$ cat config.mk
export PLATFORM = asap7
export DESIGN_NAME = oam_dma_ctrl_flat
export DESIGN_NICKNAME = d
export VERILOG_FILES = /design/src/rtl/oam_dma_if.sv /design/src/rtl/oam_dma_ctrl.sv /design/src/flat_wrapper.sv
export SDC_FILE = /design/constraint.sdc
export NUM_CORES = 1
export LEC_CHECK = 0
export BUFFER_PORTS_ARGS = -buffer_cell BUFx2_ASAP7_75t_R
export CAP_MARGIN = 0
export CORE_MARGIN = 1
export CORE_UTILIZATION = 35
export CORNER = WC
export DETAILED_ROUTE_END_ITERATION = 16
export MAX_ROUTING_LAYER = M5
export SKIP_CTS_REPAIR_TIMING = 1
export SLEW_MARGIN = 5
export SYNTH_ARGS = -nofsm -noshare
export SYNTH_HDL_FRONTEND = slang
export SYNTH_SLANG_ARGS = --single-unit
$ cat constraint.sdc
# times in ps, capacitances in fF
create_clock -name clk -period 1371 [get_ports clk]
set_clock_uncertainty 15 [all_clocks]
set_input_delay 0 -clock clk [delete_from_list [all_inputs] [get_ports clk]]
set_output_delay 0 -clock clk [all_outputs]
set_load 2 [all_outputs]
$ cat src/rtl/oam_dma_if.sv
// CPU-port bundle shared by the sprite DMA engine (master) and the memory-map side (slave).
interface oam_dma_if;
    logic [15:0] cpu_addr_in;
    logic [7:0]  cpu_data_in;
    logic        cpu_write_en;
    logic [7:0]  mem_data_in;
    logic        cpu_halt;
    logic        bus_sel;
    logic [15:0] dma_addr_out;
    logic [7:0]  dma_data_out;
    logic        dma_read_en;
    logic        dma_write_en;
    logic        dma_busy;
    logic        dma_done;

    modport master (
        input  cpu_addr_in, cpu_data_in, cpu_write_en, mem_data_in,
        output cpu_halt, bus_sel, dma_addr_out, dma_data_out,
        output dma_read_en, dma_write_en, dma_busy, dma_done
    );

    modport slave (
        output cpu_addr_in, cpu_data_in, cpu_write_en, mem_data_in,
        input  cpu_halt, bus_sel, dma_addr_out, dma_data_out,
        input  dma_read_en, dma_write_en, dma_busy, dma_done
    );
endinterface

$ cat src/rtl/oam_dma_ctrl.sv
// Sprite-RAM DMA: a $4014 write halts the CPU and copies page $XX00-$XXFF to $2004.
// Optional OAM_DMA_ALIGN_EN inserts one ALIGN cycle when the free-running parity is odd in HALT.
module oam_dma_ctrl #(
    parameter logic [15:0] DMA_TRIG_ADDR = 16'h4014,
    parameter logic [15:0] OAM_DATA_ADDR = 16'h2004
) (
    input  logic       clk,
    input  logic       rst,
    oam_dma_if.master  bus
);
    typedef enum logic [2:0] {IDLE, HALT, ALIGN, READ, WRITE} state_t;

    state_t      state;
    logic [7:0]  page;
    logic [7:0]  idx;
    logic        halt_q;
    logic        done_q;
    logic        rd_q;
    logic        wr_q;
    logic [15:0] addr_q;
    logic        trig;

    assign trig = bus.cpu_write_en && (bus.cpu_addr_in == DMA_TRIG_ADDR);

`ifdef OAM_DMA_ALIGN_EN
    logic parity;
    always_ff @(posedge clk or posedge rst) begin
        if (rst) parity <= 1'b0;
        else     parity <= ~parity;
    end
`endif

    always_ff @(posedge clk or posedge rst) begin
        if (rst) begin
            state  <= IDLE;
            page   <= 8'h00;
            idx    <= 8'h00;
            halt_q <= 1'b0;
            done_q <= 1'b0;
            rd_q   <= 1'b0;
            wr_q   <= 1'b0;
            addr_q <= 16'h0000;
        end else begin
            done_q <= 1'b0;
            case (state)
                IDLE: begin
                    if (trig) begin
                        page   <= bus.cpu_data_in;
                        idx    <= 8'h00;
                        halt_q <= 1'b1;
                        state  <= HALT;
                    end
                end
                HALT: begin
`ifdef OAM_DMA_ALIGN_EN
                    if (parity) begin
                        state <= ALIGN;
                    end else begin
                        state  <= READ;
                        rd_q   <= 1'b1;
                        addr_q <= {page, idx};
                    end
`else
                    state  <= READ;
                    rd_q   <= 1'b1;
                    addr_q <= {page, idx};
`endif
                end
                ALIGN: begin
                    state  <= READ;
                    rd_q   <= 1'b1;
                    addr_q <= {page, idx};
                end
                READ: begin
                    state  <= WRITE;
                    rd_q   <= 1'b0;
                    wr_q   <= 1'b1;
                    addr_q <= OAM_DATA_ADDR;
                end
                WRITE: begin
                    // idx wraps within the byte so page $FF never carries into $0000
                    idx  <= idx + 8'd1;
                    wr_q <= 1'b0;
                    if (idx == 8'hFF) begin
                        state  <= IDLE;
                        halt_q <= 1'b0;
                        done_q <= 1'b1;
                        addr_q <= 16'h0000;
                    end else begin
                        state  <= READ;
                        rd_q   <= 1'b1;
                        addr_q <= {page, idx + 8'd1};
                    end
                end
                default: begin
                    state  <= IDLE;
                    halt_q <= 1'b0;
                    rd_q   <= 1'b0;
                    wr_q   <= 1'b0;
                    addr_q <= 16'h0000;
                end
            endcase
        end
    end

    assign bus.cpu_halt     = halt_q;
    assign bus.bus_sel      = halt_q;
    assign bus.dma_busy     = halt_q;
    assign bus.dma_done     = done_q;
    assign bus.dma_read_en  = rd_q;
    assign bus.dma_write_en = wr_q;
    assign bus.dma_addr_out = addr_q;
    // read register upstream holds while read enable is low, so pass it straight through
    assign bus.dma_data_out = wr_q ? bus.mem_data_in : 8'h00;
endmodule

$ cat src/flat_wrapper.sv
// flat-port wrapper written by rule: the top's interface ports become plain ports
module oam_dma_ctrl_flat 
#(
    parameter logic [15:0] DMA_TRIG_ADDR = 16'h4014,
    parameter logic [15:0] OAM_DATA_ADDR = 16'h2004
)
  (clk, rst, bus_cpu_addr_in, bus_cpu_data_in, bus_cpu_write_en, bus_mem_data_in, bus_cpu_halt, bus_bus_sel, bus_dma_addr_out, bus_dma_data_out, bus_dma_read_en, bus_dma_write_en, bus_dma_busy, bus_dma_done);
  oam_dma_if bus_i ();
  input  logic clk;
  input  logic rst;
  input wire logic [$bits(bus_i.cpu_addr_in)-1:0] bus_cpu_addr_in;
  input wire logic [$bits(bus_i.cpu_data_in)-1:0] bus_cpu_data_in;
  input wire logic [$bits(bus_i.cpu_write_en)-1:0] bus_cpu_write_en;
  input wire logic [$bits(bus_i.mem_data_in)-1:0] bus_mem_data_in;
  output wire logic [$bits(bus_i.cpu_halt)-1:0] bus_cpu_halt;
  output wire logic [$bits(bus_i.bus_sel)-1:0] bus_bus_sel;
  output wire logic [$bits(bus_i.dma_addr_out)-1:0] bus_dma_addr_out;
  output wire logic [$bits(bus_i.dma_data_out)-1:0] bus_dma_data_out;
  output wire logic [$bits(bus_i.dma_read_en)-1:0] bus_dma_read_en;
  output wire logic [$bits(bus_i.dma_write_en)-1:0] bus_dma_write_en;
  output wire logic [$bits(bus_i.dma_busy)-1:0] bus_dma_busy;
  output wire logic [$bits(bus_i.dma_done)-1:0] bus_dma_done;
  assign bus_i.cpu_addr_in = bus_cpu_addr_in;
  assign bus_i.cpu_data_in = bus_cpu_data_in;
  assign bus_i.cpu_write_en = bus_cpu_write_en;
  assign bus_i.mem_data_in = bus_mem_data_in;
  assign bus_cpu_halt = bus_i.cpu_halt;
  assign bus_bus_sel = bus_i.bus_sel;
  assign bus_dma_addr_out = bus_i.dma_addr_out;
  assign bus_dma_data_out = bus_i.dma_data_out;
  assign bus_dma_read_en = bus_i.dma_read_en;
  assign bus_dma_write_en = bus_i.dma_write_en;
  assign bus_dma_busy = bus_i.dma_busy;
  assign bus_dma_done = bus_i.dma_done;
  oam_dma_ctrl #(.DMA_TRIG_ADDR(DMA_TRIG_ADDR), .OAM_DATA_ADDR(OAM_DATA_ADDR)) u_core (.clk(clk), .rst(rst), .bus(bus_i));
endmodule
$ cat asap7_excerpts/config.mk
# Some lines of asap7/config.mk
# A value set with ?= is a default, which the design's own settings replace.
export DONT_USE_CELLS          = *x1p*_ASAP7* *xp*_ASAP7*
export DONT_USE_CELLS          += SDF* ICG*
export MIN_ROUTING_LAYER       ?= M2
export MIN_CLK_ROUTING_LAYER   ?= M4
export MAX_ROUTING_LAYER       ?= M7
$ cat asap7_excerpts/tech.lef
# Some lines of asap7/lef/asap7_tech_1x_201209.lef
LAYER M1
  TYPE ROUTING ;
  DIRECTION VERTICAL ;
  PITCH 0.036 ;
  WIDTH 0.018 ;
END M1
LAYER M2
  TYPE ROUTING ;
  DIRECTION HORIZONTAL ;
  WIDTH 0.018 ;
  PITCH 0.045 0.036 ;
END M2
LAYER M3
  TYPE ROUTING ;
  DIRECTION VERTICAL ;
  PITCH 0.036 ;
  WIDTH 0.018 ;
END M3
LAYER M4
  TYPE ROUTING ;
  DIRECTION HORIZONTAL ;
  PITCH 0.048 ;
  WIDTH 0.024 ;
END M4
LAYER M5
  TYPE ROUTING ;
  DIRECTION VERTICAL ;
  PITCH 0.048 ;
  WIDTH 0.024 ;
END M5
LAYER M6
  TYPE ROUTING ;
  DIRECTION HORIZONTAL ;
  PITCH 0.064 ;
  WIDTH 0.032 ;
END M6
LAYER M7
  TYPE ROUTING ;
  DIRECTION VERTICAL ;
  PITCH 0.064 ;
  WIDTH 0.032 ;
  TYPE ROUTING ;
  DIRECTION VERTICAL ;
END M7
# Some lines of asap7/lef/asap7sc7p5t_28_R_1x_220121a.lef
SITE asap7sc7p5t
  CLASS CORE ;
  SIZE 0.054 BY 0.270 ;
END asap7sc7p5t
$ cat asap7_excerpts/setRC.tcl
# Some lines of asap7/setRC.tcl
# Resistance in kohm and capacitance in fF, per um of wire. Final timing uses extracted values instead.
set_layer_rc -layer M2 -resistance 4.62311E-02 -capacitance 1.84542E-01
set_layer_rc -layer M3 -resistance 3.63251E-02 -capacitance 1.53955E-01
set_layer_rc -layer M4 -resistance 2.03083E-02 -capacitance 1.89434E-01
set_layer_rc -layer M5 -resistance 1.93005E-02 -capacitance 1.71593E-01
set_layer_rc -layer M6 -resistance 1.18619E-02 -capacitance 1.76146E-01
set_layer_rc -layer M7 -resistance 1.25311E-02 -capacitance 1.47030E-01
set_wire_rc -signal -resistance 3.23151E-02 -capacitance 1.73323E-01
set_wire_rc -clock -resistance 5.13971E-02 -capacitance 1.44549E-01
$ cat asap7_excerpts/cells.lib
/* Excerpt of the cell library that the flow read, with its values unchanged. It holds, for a
   selection of cell families, the type with the most total area after synthesis (run 1). It also
   covers part of the worst setup path after synthesis (run 1). Delay tables are given for some arcs
   of that path. Where several tables fit an arc's edges, the slowest sets its delay; tables that
   set no delay on this path are left out. All files have the units and conditions of the first.
   Other cells, attributes and tables are omitted. */
/* asap7/lib/NLDM/asap7sc7p5t_INVBUF_RVT_SS_nldm_220122.lib.gz */
library (asap7sc7p5t_INVBUF_RVT_SS_nldm_211120) {
  delay_model : table_lookup;
  capacitive_load_unit (1,ff);
  leakage_power_unit : "1pW";
  time_unit : "1ps";
  voltage_unit : "1V";
  nom_temperature : 100;
  nom_voltage : 0.63;
  operating_conditions (PVT_0P63V_100C) {
    process : 1;
    temperature : 100;
    voltage : 0.63;
  }
  cell (INVx1_ASAP7_75t_R) {
    area : 0.04374;
    leakage_power () {
      value : 707.158;
    }
    pin (Y) {
      direction : output;
      function : "!A";
      max_capacitance : 46.08;
    }
    pin (A) {
      direction : input;
      capacitance : 0.578766;
    }
  }
}
/* asap7/lib/NLDM/asap7sc7p5t_OA_RVT_SS_nldm_211120.lib.gz */
library (asap7sc7p5t_OA_RVT_SS_nldm_211120) {
  lu_table_template (delay_template_7x7_x1) {
    variable_1 : input_net_transition;
    variable_2 : total_output_net_capacitance;
  }
  cell (OA21x2_ASAP7_75t_R) {
    area : 0.10206;
    leakage_power () {
      value : 2495.68;
    }
    pin (Y) {
      direction : output;
      function : "(A1 * B) + (A2 * B)";
      max_capacitance : 92.16;
    }
    pin (A1) {
      direction : input;
      capacitance : 0.513005;
    }
    pin (A2) {
      direction : input;
      capacitance : 0.542924;
    }
    pin (B) {
      direction : input;
      capacitance : 0.531608;
    }
  }
  cell (OAI22x1_ASAP7_75t_R) {
    area : 0.1458;
    pin (Y) {
      direction : output;
      function : "(!A1 * !A2) + (!B1 * !B2)";
      max_capacitance : 46.08;
      timing () {
        related_pin : "B1";
        timing_sense : negative_unate;
        timing_type : combinational;
        when : "(A1 * !A2 * !B2)";
        cell_fall (delay_template_7x7_x1) {
          index_1 ("5, 10, 20, 40, 80, 160, 320");
          index_2 ("0.72, 1.44, 2.88, 5.76, 11.52, 23.04, 46.08");
          values ( \
            "13.1085, 16.3108, 22.6472, 35.2395, 60.3483, 110.516, 210.766", \
            "14.5645, 17.783, 24.1205, 36.7253, 61.8305, 111.985, 212.241", \
            "17.2844, 20.5125, 26.8169, 39.4759, 64.6198, 114.753, 215.036", \
            "21.6874, 25.4473, 32.1983, 44.8904, 69.9776, 120.198, 220.48", \
            "28.1924, 32.8856, 40.9587, 55.2386, 80.6211, 130.955, 231.162", \
            "37.0159, 43.4213, 53.9178, 71.5331, 101.198, 152.649, 252.856", \
            "48.9061, 57.4757, 71.6553, 95.325, 132.397, 192.337, 296.733" \
          );
        }
      }
    }
    pin (A1) {
      direction : input;
      capacitance : 0.986373;
    }
    pin (A2) {
      direction : input;
      capacitance : 1.12479;
    }
    pin (B1) {
      direction : input;
      capacitance : 0.900174;
    }
    pin (B2) {
      direction : input;
      capacitance : 1.03847;
    }
  }
}
/* asap7/lib/NLDM/asap7sc7p5t_SEQ_RVT_SS_nldm_220123.lib */
library (asap7sc7p5t_SEQ_RVT_SS_nldm_220123) {
  cell (DFFASRHQNx1_ASAP7_75t_R) {
    area : 0.37908;
    leakage_power () {
      value : 4004.39;
    }
    pin (QN) {
      direction : output;
      function : "IQN";
      max_capacitance : 46.08;
    }
    pin (CLK) {
      direction : input;
      capacitance : 0.433982;
    }
    pin (D) {
      direction : input;
      capacitance : 0.527811;
    }
    pin (RESETN) {
      direction : input;
      capacitance : 0.704025;
    }
    pin (SETN) {
      direction : input;
      capacitance : 1.02641;
    }
    ff (IQN,IQNN) {
      clear : "!SETN";
      clocked_on : "CLK";
      next_state : "!D";
      preset : "!RESETN";
    }
  }
}
/* asap7/lib/NLDM/asap7sc7p5t_SIMPLE_RVT_SS_nldm_211120.lib.gz */
library (asap7sc7p5t_SIMPLE_RVT_SS_nldm_211120) {
  lu_table_template (delay_template_7x7_x1) {
    variable_1 : input_net_transition;
    variable_2 : total_output_net_capacitance;
  }
  cell (NAND2x1_ASAP7_75t_R) {
    area : 0.08748;
    leakage_power () {
      value : 1019.9;
    }
    pin (Y) {
      direction : output;
      function : "(!A) + (!B)";
      max_capacitance : 46.08;
    }
    pin (A) {
      direction : input;
      capacitance : 0.924899;
    }
    pin (B) {
      direction : input;
      capacitance : 0.924444;
    }
  }
  cell (OR5x1_ASAP7_75t_R) {
    area : 0.11664;
    pin (Y) {
      direction : output;
      function : "(A) + (B) + (C) + (D) + (E)";
      max_capacitance : 46.08;
      timing () {
        related_pin : "D";
        timing_sense : positive_unate;
        timing_type : combinational;
        cell_fall (delay_template_7x7_x1) {
          index_1 ("5, 10, 20, 40, 80, 160, 320");
          index_2 ("0.72, 1.44, 2.88, 5.76, 11.52, 23.04, 46.08");
          values ( \
            "69.546, 76.6316, 87.8139, 105.88, 136.812, 193.92, 305.612", \
            "70.6704, 77.7571, 88.9359, 107.023, 137.926, 195.044, 306.767", \
            "72.6214, 79.7066, 90.896, 108.955, 139.894, 196.992, 308.696", \
            "75.9131, 82.9926, 94.1743, 112.245, 143.154, 200.287, 311.997", \
            "81.584, 88.6694, 99.8168, 117.873, 148.839, 205.947, 317.661", \
            "89.0666, 96.4455, 108.16, 126.682, 158.154, 215.469, 327.197", \
            "99.0578, 106.962, 119.133, 138.457, 170.528, 228.652, 341.015" \
          );
        }
      }
    }
    pin (A) {
      direction : input;
      capacitance : 0.483058;
    }
    pin (B) {
      direction : input;
      capacitance : 0.434739;
    }
    pin (C) {
      direction : input;
      capacitance : 0.433194;
    }
    pin (D) {
      direction : input;
      capacitance : 0.434474;
    }
    pin (E) {
      direction : input;
      capacitance : 0.47167;
    }
  }
}
; ---- Word-level counts from Yosys, hierarchy flattened
; Index checks and enable logic that the tools add are counted.
[op_classes]
add_sub_neg = 1
eq_ne = 9
muxes = 16
bitwise_logic = 2
n_reduce_logical = 10
[ops]
columns = op, count
row1 = case mux 16 bit (4 select lines), 1
row2 = equality test 16 x 15 -> 1 bit (second input constant), 1
row3 = 2-to-1 mux 16 bit, 1
row4 = 2-to-1 mux 8 bit, 2
row5 = case mux 8 bit (2 select lines), 1
row6 = case mux 3 bit (4 select lines), 1
row7 = adder 8 x 1 -> 8 bit (second input constant), 1
row8 = equality test 8 bit (second input constant), 1
row9 = equality test 3 x 2 -> 1 bit (second input constant), 2
row10 = case mux 1 bit (3 select lines), 2
row11 = AND reduction 2 bit, 3
row12 = OR reduction 3 bit, 2
row13 = 2-to-1 mux 1 bit, 5
row14 = != test 2 x 1 -> 1 bit (second input constant), 2
row15 = equality test 3 x 1 -> 1 bit (second input constant), 1
row16 = equality test 3 bit (second input constant), 1
row17 = zero test 3 bit, 1
row18 = 2-to-1 mux 3 bit, 1
row19 = AND reduction 3 bit, 1
row20 = 2-to-1 mux 2 bit, 1
row21 = != test 2 bit (second input constant), 1
row22 = inverter 1 bit, 2
row23 = case mux 1 bit (2 select lines), 1
row24 = nonzero test 2 bit, 1
row25 = 2 further kinds, 2
[totals]
ff_bits = 39
input_bits = 35
out_inout_bits = 30
elab_cells = 46

; ---- Logic depth before layout (Yosys ltp)
; Gate-level depths: netlist (run 1).
[depth]
word_depth = 4
depth_mapped = 8

; ---- Worst setup path before layout (run 1)
; OpenSTA, ideal clock, no wires.
[synth_path]
path_kind = reg2reg
startpoint = register u_core.idx[3]
endpoint = register u_core.addr_q[10], in the netlist u_core.bus.dma_addr_out[10]
setup_time_ps = 15.1
arrival_ps = 423.1
t_required_ps = 1340.9
path_slack_ps = 917.8
path_stages_with_launch = 9
period_less_slack_ps = 453.2
path_cell_list = DFFASRHQNx1 -> BUFx6f -> OR5x1 -> BUFx3 -> OR4x1 -> NAND2x2 -> AND2x4 -> BUFx12f -> OAI22x1
[synth_via]
elab_chain_cells = 3
[synth_rtl]
columns = item, line_no
row1 = "start, declared", oam_dma_ctrl.sv:15  ; logic [7:0] idx;
row2 = "start signal, assigned", oam_dma_ctrl.sv:82  ; idx <= idx + 8'd1;
row3 = equality test 8 bit, oam_dma_ctrl.sv:84  ; if (idx == 8'hFF) begin
row4 = 2-to-1 mux 16 bit, oam_dma_ctrl.sv:84
row5 = case mux 16 bit (4 select lines), oam_dma_ctrl.sv:45  ; case (state)
row6 = "end signal, assigned", oam_dma_ctrl.sv:66  ; addr_q <= {page, idx};
row7 = "end signal, assigned", oam_dma_ctrl.sv:72  ; addr_q <= {page, idx};
row8 = "end signal, assigned", oam_dma_ctrl.sv:92  ; addr_q <= {page, idx + 8'd1};
row9 = "end, declared", oam_dma_ctrl.sv:20  ; logic [15:0] addr_q;
; No other way between the ends.
; A chain may end at the register's enable or synchronous reset.

; ---- Worst setup path after layout (run 1)
[layout_path]
startpoint = register u_core.state[1]
endpoint = register u_core.page[1]
[layout_via]
elab_chain_cells = 2
[layout_rtl]
columns = item, line_no
row1 = "start, declared", oam_dma_ctrl.sv:13  ; state_t state;
row2 = "start signal, assigned", oam_dma_ctrl.sv:35  ; state <= IDLE;
row3 = "start signal, assigned", oam_dma_ctrl.sv:51  ; state <= HALT;
row4 = "start signal, assigned", oam_dma_ctrl.sv:64  ; state <= READ;
row5 = zero test 3 bit, oam_dma_ctrl.sv:45
row6 = AND reduction 2 bit (no source line), n/a
row7 = "end signal, assigned", oam_dma_ctrl.sv:48  ; page <= bus.cpu_data_in;
row8 = "end, declared", oam_dma_ctrl.sv:14  ; logic [7:0] page;
; No other way between the ends.

; ---- Use of the excerpt's cells after synthesis (run 1)
[synth_cell_usage]
columns = cell, count, total_area_um2
row1 = DFFASRHQNx1, 39, 14.784
row2 = OA21x2, 17, 1.735
row3 = OAI22x1, 11, 1.604
row4 = INVx1, 34, 1.487
row5 = NAND2x1, 17, 1.487
row6 = OR5x1, 3, 0.350
row7 = other types (25), 103, 10.235
row8 = all cells, 224, 31.682

; ---- Slew, load and delay along the worst setup path after synthesis (run 1)
; OpenSTA, ideal clock, no wires.
[synth_path_start]
path_kind = reg2reg
launch_clk_at_ps = 0.0
[synth_path_arcs]
columns = cell, arc, edges, input_transition_ps, fanout, output_load_fF, cell_delay_ps
row1 = DFFASRHQNx1, CLK->QN, rise->fall, 0.0, 1, 1.12, 83.7
row2 = BUFx6f, A->Y, fall->fall, 40.5, 8, 4.93, 38.2
row3 = OR5x1, D->Y, fall->fall, 16.3, 1, 0.59, 70.6
row4 = BUFx3, A->Y, fall->fall, 24.8, 6, 4.18, 37.7
row5 = OR4x1, D->Y, fall->fall, 21.5, 3, 3.20, 78.2
row6 = NAND2x2, A->Y, fall->rise, 48.0, 3, 2.95, 34.9
row7 = AND2x4, A->Y, rise->rise, 40.3, 1, 2.18, 34.9
row8 = BUFx12f, A->Y, rise->rise, 17.0, 10, 10.37, 28.5
row9 = OAI22x1, B1->Y, rise->fall, 19.7, 1, 0.52, 16.3
[synth_path_end]
arrival_ps = 423.1
t_required_ps = 1340.9
path_slack_ps = 917.8

==> results.json, run 1 <==
{
  "tritoncts": "built",
  "grt.total_usage": 0.07302,
  "path_clk_slew_ps": 53,
  "max_freq_mhz": 1468,
  "vias": 2376,
  "drive_gt1_frac": 0.4152,
  "slew_headroom": 0.1747,
  "fin_crit_sh": 0.4970,
  "tightest_slew_ps": 264.1,
  "crit_family": "simple AND/OR/NAND/NOR gates",
  "cap_viol_max_count": 0,
  "ios": 65,
  "drv_slew": 0,
  "internal-power_mw": 0.02731,
  "power.density_nw_per_um2": 917.7,
  "p_clk_frac": 0.314,
  "grt_remaining_overflow": 0,
  "syn_to_final_growth_pct": 28.81,
  "insertion_delay_ps": 77,
  "fin_crit_ps": 681.4,
  "yosysWarnings": 1,
  "numCtsBuffers": 5,
  "cts_root_buffer": "BUFx2",
  "hold_path.class": "in2reg",
  "finalSetupViolations": 0,
  "end_kind": "flip-flop",
  "p_sw_mw": 0.009639,
  "crit_arrival_ps": 717,
  "netlist_area_um2": 31.68,
  "clock-sinks": 39,
  "power_frac_seq": 0.591,
  "fin_ws_ps": 689.6,
  "grt_pass1_vias": 2141,
  "synth_cell_types": 31,
  "first_pass_iters": 2,
  "diodes": 0,
  "grt_pass1_wl_um": 995,
  "yosysSeqAreaShare": 0.4666,
  "drt_iter0_markers": 31,
  "port_buffers": 64,
  "htree_levels": 2,
  "worst-path-buf-inv": 1,
  "num_rows": 34,
  "cpPeakStageDelay_ps": 159,
  "rsz0062_at_grt": "false",
  "core_um2": 86.75,
  "timing.setup.tns_ps": 0,
  "multi_input_area_um2": 13.63,
  "clk_path_buf_depth": 2,
  "hold-worst-slack_ps": 9.982,
  "syn_inst": 224,
  "p_sw_frac": 0.2574,
  "hold_viol_final": 0,
  "critPathKind": "reg2reg",
  "dieWidth_um": 11.51,
  "r2r_setup_slack_ps": 690,
  "drc": 0,
  "post-dp-hpwl_um": 459.5,
  "start_util": 0.3652,
  "dieArea_um2": 132.6,
  "antenna_left": 0,
  "placedCellCount": 377,
  "vdd_drop_max_mv": 0.3426,
  "nFillCells": 463,
  "combPwrFrac": 0.094,
  "dpl_cell_area_um2": 38.40,
  "grt_max_degree": 40,
  "leakage_nw": 503.6,
  "critPathRequiredTime_ps": 1406,
  "synth_seq_cells": 39,
  "pre_cts_slack_ps": 731.5,
  "instances_no_fill": 410,
  "regArea_um2": 14.78,
  "status": "complete, no violations",
  "critical-path-slowest-cell": "DFFASRHQNx1",
  "fp.dieH_um": 11.51,
  "drt-total-wl_um": 629,
  "worst-path-max-fanout": 18,
  "fin_area_um2": 40.81,
  "drt-vias-per-instance": 5.795,
  "syn_area_per_cell_um2": 0.1414,
  "wl_per_cell_um": 1.534,
  "num-nets-final": 377,
  "critPathLaunchType": "flip-flop",
  "crit_chain": "NAND2x1 > OR2x2 > OR4x1 > OA21x2 > BUFx2",
  "finalWeightedCongestion": 0.5813
}
## state kept, by name (all words and copies together), names as in the netlist
name and count:
u_core.bus.dma_addr_out 16, u_core.idx 8, u_core.page 8, u_core.state 3
u_core.bus.bus_sel 1, u_core.bus.dma_done 1, u_core.bus.dma_read_en 1, u_core.bus.dma_write_en 1
## through the flow
| stage | total power [mW] | utilization |
|---|---|---|
| floorplan | 0.02426 | - |
| finish | 0.03745 | 0.4704 |
| detailed placement | 0.02566 | 0.4427 |
| CTS | 0.03718 | 0.4486 |
| global route | 0.03879 | 0.4704 |
| global placement | 0.02565 | 0.4427 |
## worst paths after layout
check | endpoint | from | cells after the start
min | u_core.page[7] | bus_cpu_data_in[7] | 5
max in group asynchronous | u_core.bus.dma_addr_out[2] | rst | 4
min in group asynchronous | u_core.page[2] | rst | 4
min reg2reg | u_core.bus.dma_read_en | u_core.bus.dma_read_en | 1
max | u_core.page[1] | u_core.state[1] | 5
max reg2reg | u_core.page[1] | u_core.state[1] | 5
## worst reg2reg max path, stage delays in order, from the launching register on
cell and delay [ps]:
DFFASRHQNx1 159, NAND2x1 121, OR2x2 108, OR4x1 148, OA21x2 76, BUFx2 28
## routing by layer
| layer | global-route usage | routed length [µm] | vias up |
|---|---|---|---|
| M2 | 0.1355 | 274 | 1300 |
| M6 | - | 0 | 0 |
| M7 | - | 0 | - |
| M5 | 0.01978 | 26 | 0 |
| M3 | 0.1006 | 280 | 116 |
| M1 | - | - | 938 |
| M4 | 0.02062 | 48 | 22 |
## synthesized netlist by cell type
master	instances	area, µm²
BUFx12f	1	0.2624
BUFx4f	1	0.1166
OA22x2	2	0.2916
NOR2x1	5	0.4374
BUFx3	4	0.3499
AO22x1	2	0.2624
OR4x1	5	0.5103
AND2x4	1	0.1458
BUFx6f	1	0.1458
AOI211x1	1	0.1750
AOI22x1	2	0.2916
AOI21x1	5	0.5832
AO32x1	2	0.2333
DFFASRHQNx1	39	14.78
NOR3x1	1	0.1604
OAI22x1	11	1.604
OA21x2	17	1.735
TIEHIx1	1	0.04374
AND2x2	13	1.137
NAND2x2	2	0.2916
AO21x1	11	0.9623
OA211x2	3	0.3499
BUFx2	11	0.8019
OR5x1	3	0.3499
OR3x1	11	0.9623
NAND2x1	17	1.487
OAI21x1	6	0.6998
OR2x2	4	0.3499
AND3x1	7	0.6124
INVx2	1	0.05832
INVx1	34	1.487
## placed cells by master (no fill, tap or decap), types with 7 or more instances in the layout
cell type	netlist	final
BUFx2	11	97
OR3x1	11	11
OA21x2	17	17
NAND2x1	17	17
TIEHIx1	1	39
DFFASRHQNx1	39	39
AO21x1	11	11
OAI22x1	11	11
AND3x1	7	7
INVx1	34	33
AND2x2	13	13
## power groups by stage
stage / Clock, mW / Combinational (mW) / Sequential (mW)
floorplan: 0 / 0.00140 / 0.0229
global placement: 0 / 0.00282 / 0.0228
detailed placement: 0 / 0.00284 / 0.0228
CTS: 0.0122 / 0.00284 / 0.0221
global route: 0.0129 / 0.00376 / 0.0221
finish: 0.0118 / 0.00354 / 0.0221
## kinds of logic after synthesis
logic type | after synthesis | synth area share
AND/OR/NAND/NOR | 69 | 0.2034
AO/OA/AOI/OAI | 62 | 0.2269
buffers and inverters | 53 | 0.1017
flip-flops | 39 | 0.4666
other | 1 | 0.001381
## layout make-up
class                      instances  share of cell area
multi-input combinational        131              0.3340
clock inverter                     1            0.001786
tie                               39             0.04180
timing repair buffer              91              0.1626
clock buffer                       6             0.01072
tap                               68             0.04859
inverter                          35             0.03823
sequential                        39              0.3623
No activity file was read; power rests on OpenSTA's default activity.
==> inputs of run 2 (changes only) <==
clock period = 680 ps   (was 1371 ps; I/O delays follow)
==> results.json, run 2 (same netlist as run 1, synthesis figures left out) <==
{
  "status": "complete, no violations",
  "numCtsBuffers": 5,
  "drt-total-wl_um": 636,
  "critPathLaunchType": "flip-flop",
  "syn_to_final_growth_pct": 31.57,
  "timing.setup.tns_ps": 0,
  "fin_crit_ps": 536.9,
  "hold_path.class": "in2async",
  "dieArea_um2": 132.6,
  "dieWidth_um": 11.51,
  "drive_gt1_frac": 0.4334,
  "vdd_drop_max_mv": 0.8927,
  "end_kind": "flip-flop",
  "fin_util": 0.4805,
  "first_pass_iters": 2,
  "insertion_delay_ps": 82,
  "rsz0062_at_grt": "false",
  "tritoncts": "built",
  "power.density_nw_per_um2": 1904,
  "power_frac_seq": 0.561,
  "critPathKind": "reg2reg",
  "nFillCells": 500,
  "m4_length_um": 54,
  "drt_iter0_markers": 27,
  "finalWeightedCongestion": 0.5718,
  "fin_area_um2": 41.68,
  "tightest_slew_ps": 256.5,
  "clk_path_buf_depth": 2,
  "grt_pass1_wl_um": 1018,
  "drv_slew": 0,
  "num_rows": 34,
  "hold_viol_final": 0,
  "leakage_nw": 518.5,
  "drt-vias-per-instance": 5.698,
  "wl_per_cell_um": 1.511,
  "port_buffers": 64,
  "grt.total_usage": 0.07471,
  "power_mw": 0.07936,
  "vias": 2399,
  "final_cell_mix": "BUFx2, DFFASRHQNx1, TIEHIx1",
  "placedCellCount": 380,
  "ios": 65,
  "cts_root_buffer": "BUFx2",
  "layout_commonest_cell": "BUFx2",
  "finalSetupViolations": 0,
  "instances_no_fill": 421,
  "hold-worst-slack_ps": 5.543,
  "dr_wl_m3_um": 287,
  "cap_viol_max_count": 0,
  "p_sw_mw": 0.02267,
  "fin_crit_sh": 0.7896,
  "wl_m2_um": 269,
  "post-dp-hpwl_um": 470.2,
  "start_util": 0.3652,
  "dpl_cell_area_um2": 38.62,
  "grt_remaining_overflow": 0,
  "grt_max_degree": 40,
  "critPathRequiredTime_ps": 722,
  "p_sw_frac": 0.2857,
  "internal-power_mw": 0.05617,
  "max_freq_mhz": 1863,
  "worst-path-max-fanout": 17,
  "core_um2": 86.75,
  "fp.dieH_um": 11.51,
  "htree_levels": 2,
  "antenna_left": 0,
  "clock-sinks": 39,
  "drc": 0,
  "path_clk_slew_ps": 64,
  "crit_arrival_ps": 579,
  "grt_pass1_vias": 2160,
  "slew_headroom": 0.1984,
  "diodes": 0,
  "p_clk_frac": 0.347,
  "largest_reg_flops": 16,
  "pre_cts_slack_ps": 163.2,
  "num-nets-final": 387,
  "fin_ws_ps": 143.1,
  "combPwrFrac": 0.092
}
run 2: changes by cell type in the layout (fill, tap and decap cells not counted), sizes merged:
cell / previous run / this run
INV: 36 / 38
BUF: 97 / 106
run 2: final timing paths:
check,slack (ps),start,cells past startpoint,end
min in group clk,7,bus_cpu_data_in[5],5,u_core.page[5]
max in group asynchronous,576,rst,4,u_core.bus.dma_addr_out[11]
hold / removal,6,rst,4,u_core.bus.dma_addr_out[8]
setup reg to reg,143,u_core.state[0],6,u_core.page[1]
setup / recovery,143,u_core.state[0],6,u_core.page[1]
hold reg to reg,67,u_core.bus.dma_addr_out[3],1,u_core.bus.dma_addr_out[3]
run 2: critical path, stage by stage (launching register included):
cell,delay (ps)
DFFASRHQNx1,138
NAND2x1,28
OR2x2,75
OR4x1,143
NAND2x1,41
OA21x2,39
BUFx2,27
run 2: routing by layer:
metal | track usage | up-vias | part of all wire
M7 | - | - | 0
M1 | - | 959 | -
M2 | 0.1348 | 1291 | 0.42
M3 | 0.1024 | 126 | 0.45
M5 | 0.01978 | 0 | 0.039
M4 | 0.02630 | 23 | 0.085
M6 | - | 0 | 0
run 2: final cells by class:
type	instances	area [µm²]	share of cell area
clock buffers	5	0.3645	0.008744
flip-flops and latches	39	14.78	0.3547
tie cells	39	1.706	0.04092
inverters	35	1.560	0.03743
multi-input cells	131	13.63	0.3270
well taps	68	1.983	0.04757
repair buffers	101	7.363	0.1766
clock inverters	3	0.2916	0.006995
run 2: power by group through the flow:
| stage | registers (mW) | logic, mW | clock network (mW) |
|---|---|---|---|
| floorplan | 0.0460 | 0.00251 | 0 |
| global placement | 0.0459 | 0.00533 | 0 |
| detailed placement | 0.0459 | 0.00536 | 0 |
| CTS | 0.0445 | 0.00537 | 0.0282 |
| global route | 0.0445 | 0.00783 | 0.0297 |
| finish | 0.0445 | 0.00733 | 0.0275 |
==> inputs of run 3 (changes only) <==
clock period = 490 ps   (was 680 ps; I/O delays follow)
==> results.json, run 3 (same netlist as run 1, synthesis figures left out) <==
{
  "slew_headroom": 0.3017,
  "num-nets-final": 396,
  "fin_crit_ps": 445.1,
  "cts_root_buffer": "BUFx2",
  "antenna_left": 0,
  "tightest_slew_ps": 223.4,
  "violations": "hold timing",
  "nFillCells": 506,
  "grt_pass1_wl_um": 1043,
  "fin_ws_ps": 44.92,
  "drc": 0,
  "hold_viol_final": 5,
  "r2r_setup_slack_ps": 45,
  "worst-path-max-fanout": 18,
  "grt_pass1_vias": 2179,
  "clock-sinks": 39,
  "drt_iter0_markers": 51,
  "dieArea_um2": 132.6,
  "power_mw": 0.1133,
  "numCtsBuffers": 5,
  "top_layer": "M5",
  "ios": 65,
  "power.density_nw_per_um2": 2670,
  "rsz0062_at_grt": "false",
  "hold_path.class": "in2async",
  "cap_viol_max_count": 0,
  "end_kind": "flip-flop",
  "finalSetupViolations": 0,
  "first_pass_iters": 4,
  "wl_per_cell_um": 1.495,
  "vias": 2412,
  "r2r_cells": 7,
  "fin_crit_sh": 0.9083,
  "num_rows": 34,
  "core_um2": 86.75,
  "tritoncts": "built",
  "critPathLaunchType": "flip-flop",
  "drv_slew": 0,
  "max_freq_mhz": 2247,
  "dieWidth_um": 11.51,
  "insertion_delay_ps": 82,
  "port_buffers": 64,
  "drt-total-wl_um": 643,
  "drt-vias-per-instance": 5.609,
  "syn_to_final_growth_pct": 33.92,
  "post-dp-hpwl_um": 481.1,
  "drive_gt1_frac": 0.4475,
  "timing.rr.end": "u_core.page[0]",
  "final_cell_mix": "BUFx2, DFFASRHQNx1, TIEHIx1",
  "layout_commonest_cell": "BUFx2",
  "crit_arrival_ps": 488,
  "htree_levels": 2,
  "finalWeightedCongestion": 0.5614,
  "status": "finished with violations",
  "placedCellCount": 390,
  "grt.total_usage": 0.07760,
  "dr_wl_m3_um": 296,
  "critPathKind": "reg2reg",
  "clk_path_buf_depth": 2,
  "start_util": 0.3652,
  "m4_length_um": 58,
  "vdd_drop_max_mv": 1.141,
  "fp.dieH_um": 11.51,
  "diodes": 0,
  "largest_reg_flops": 16,
  "hold-worst-slack_ps": -4.135,
  "grt_remaining_overflow": 0,
  "pre_cts_slack_ps": 59.86,
  "reg2reg_from": "u_core.state[1]",
  "path_clk_slew_ps": 61,
  "wl_m2_um": 263,
  "grt_max_degree": 34,
  "leakage_nw": 538.8,
  "instances_no_fill": 430,
  "timing.setup.tns_ps": 0,
  "critPathRequiredTime_ps": 532
}
==> run 3: cell count changes in the layout (fill, tap and decap cells not counted), sizes merged <==
cell | previous run | this run
BUF | 106 | 116
INV | 38 | 37
==> run 3: critical path, stage by stage, from the launching register on <==
cell and delay (ps):
DFFASRHQNx1 103, NAND2x1 35, OR2x2 46, OR4x1 50, BUFx2 72, NAND2x1 32
OA21x2 36, BUFx2 26
==> run 3: area by class of cell <==
type / count / area (µm²) / share of cell area
flip-flops and latches: 39 / 14.78 / 0.3485
repair buffers: 110 / 8.034 / 0.1893
tie cells: 39 / 1.706 / 0.04021
inverters: 35 / 1.560 / 0.03677
multi-input cells: 131 / 13.63 / 0.3213
clock buffers: 6 / 0.5395 / 0.01271
clock inverters: 2 / 0.1895 / 0.004467
well taps: 68 / 1.983 / 0.04674
==> run 3: how the worst max path moves through the flow <==
| stage | start | depth (start not counted) | to |
|---|---|---|---|
| finish | u_core.state[1] | 7 | u_core.page[0] |
| global route | u_core.state[1] | 7 | u_core.page[0] |
| CTS | u_core.idx[0] | 6 | u_core.bus.dma_addr_out[4] |
| detailed placement | u_core.idx[0] | 6 | u_core.bus.dma_addr_out[4] |
| global placement | u_core.idx[0] | 6 | u_core.bus.dma_addr_out[4] |
| floorplan | u_core.idx[3] | 8 | u_core.bus.dma_addr_out[10] |
==> run 3: stage by stage <==
stage            util  area [µm²]
2_1_floorplan       -       33.34
3_3_place_gp   0.4538       39.37
3_5_place_dp   0.4538       39.37
4_1_cts        0.4622       40.10
5_1_grt        0.4891       42.43
6_report       0.4891       42.43
==> run 3: power by group <==
part	internal, mW	switching [mW]
registers	0.0616	0.000000184
logic	0.00492	0.00464
clock network	0.0156	0.0260
total	0.0821	0.0307
==> run 3: per-layer routing <==
metal	GRT usage	vias to the layer above
M2	0.1410	1291
M4	0.02092	21
M6	-	0
M1	-	977
M5	0.02164	0
M7	-	-
M3	0.1097	123
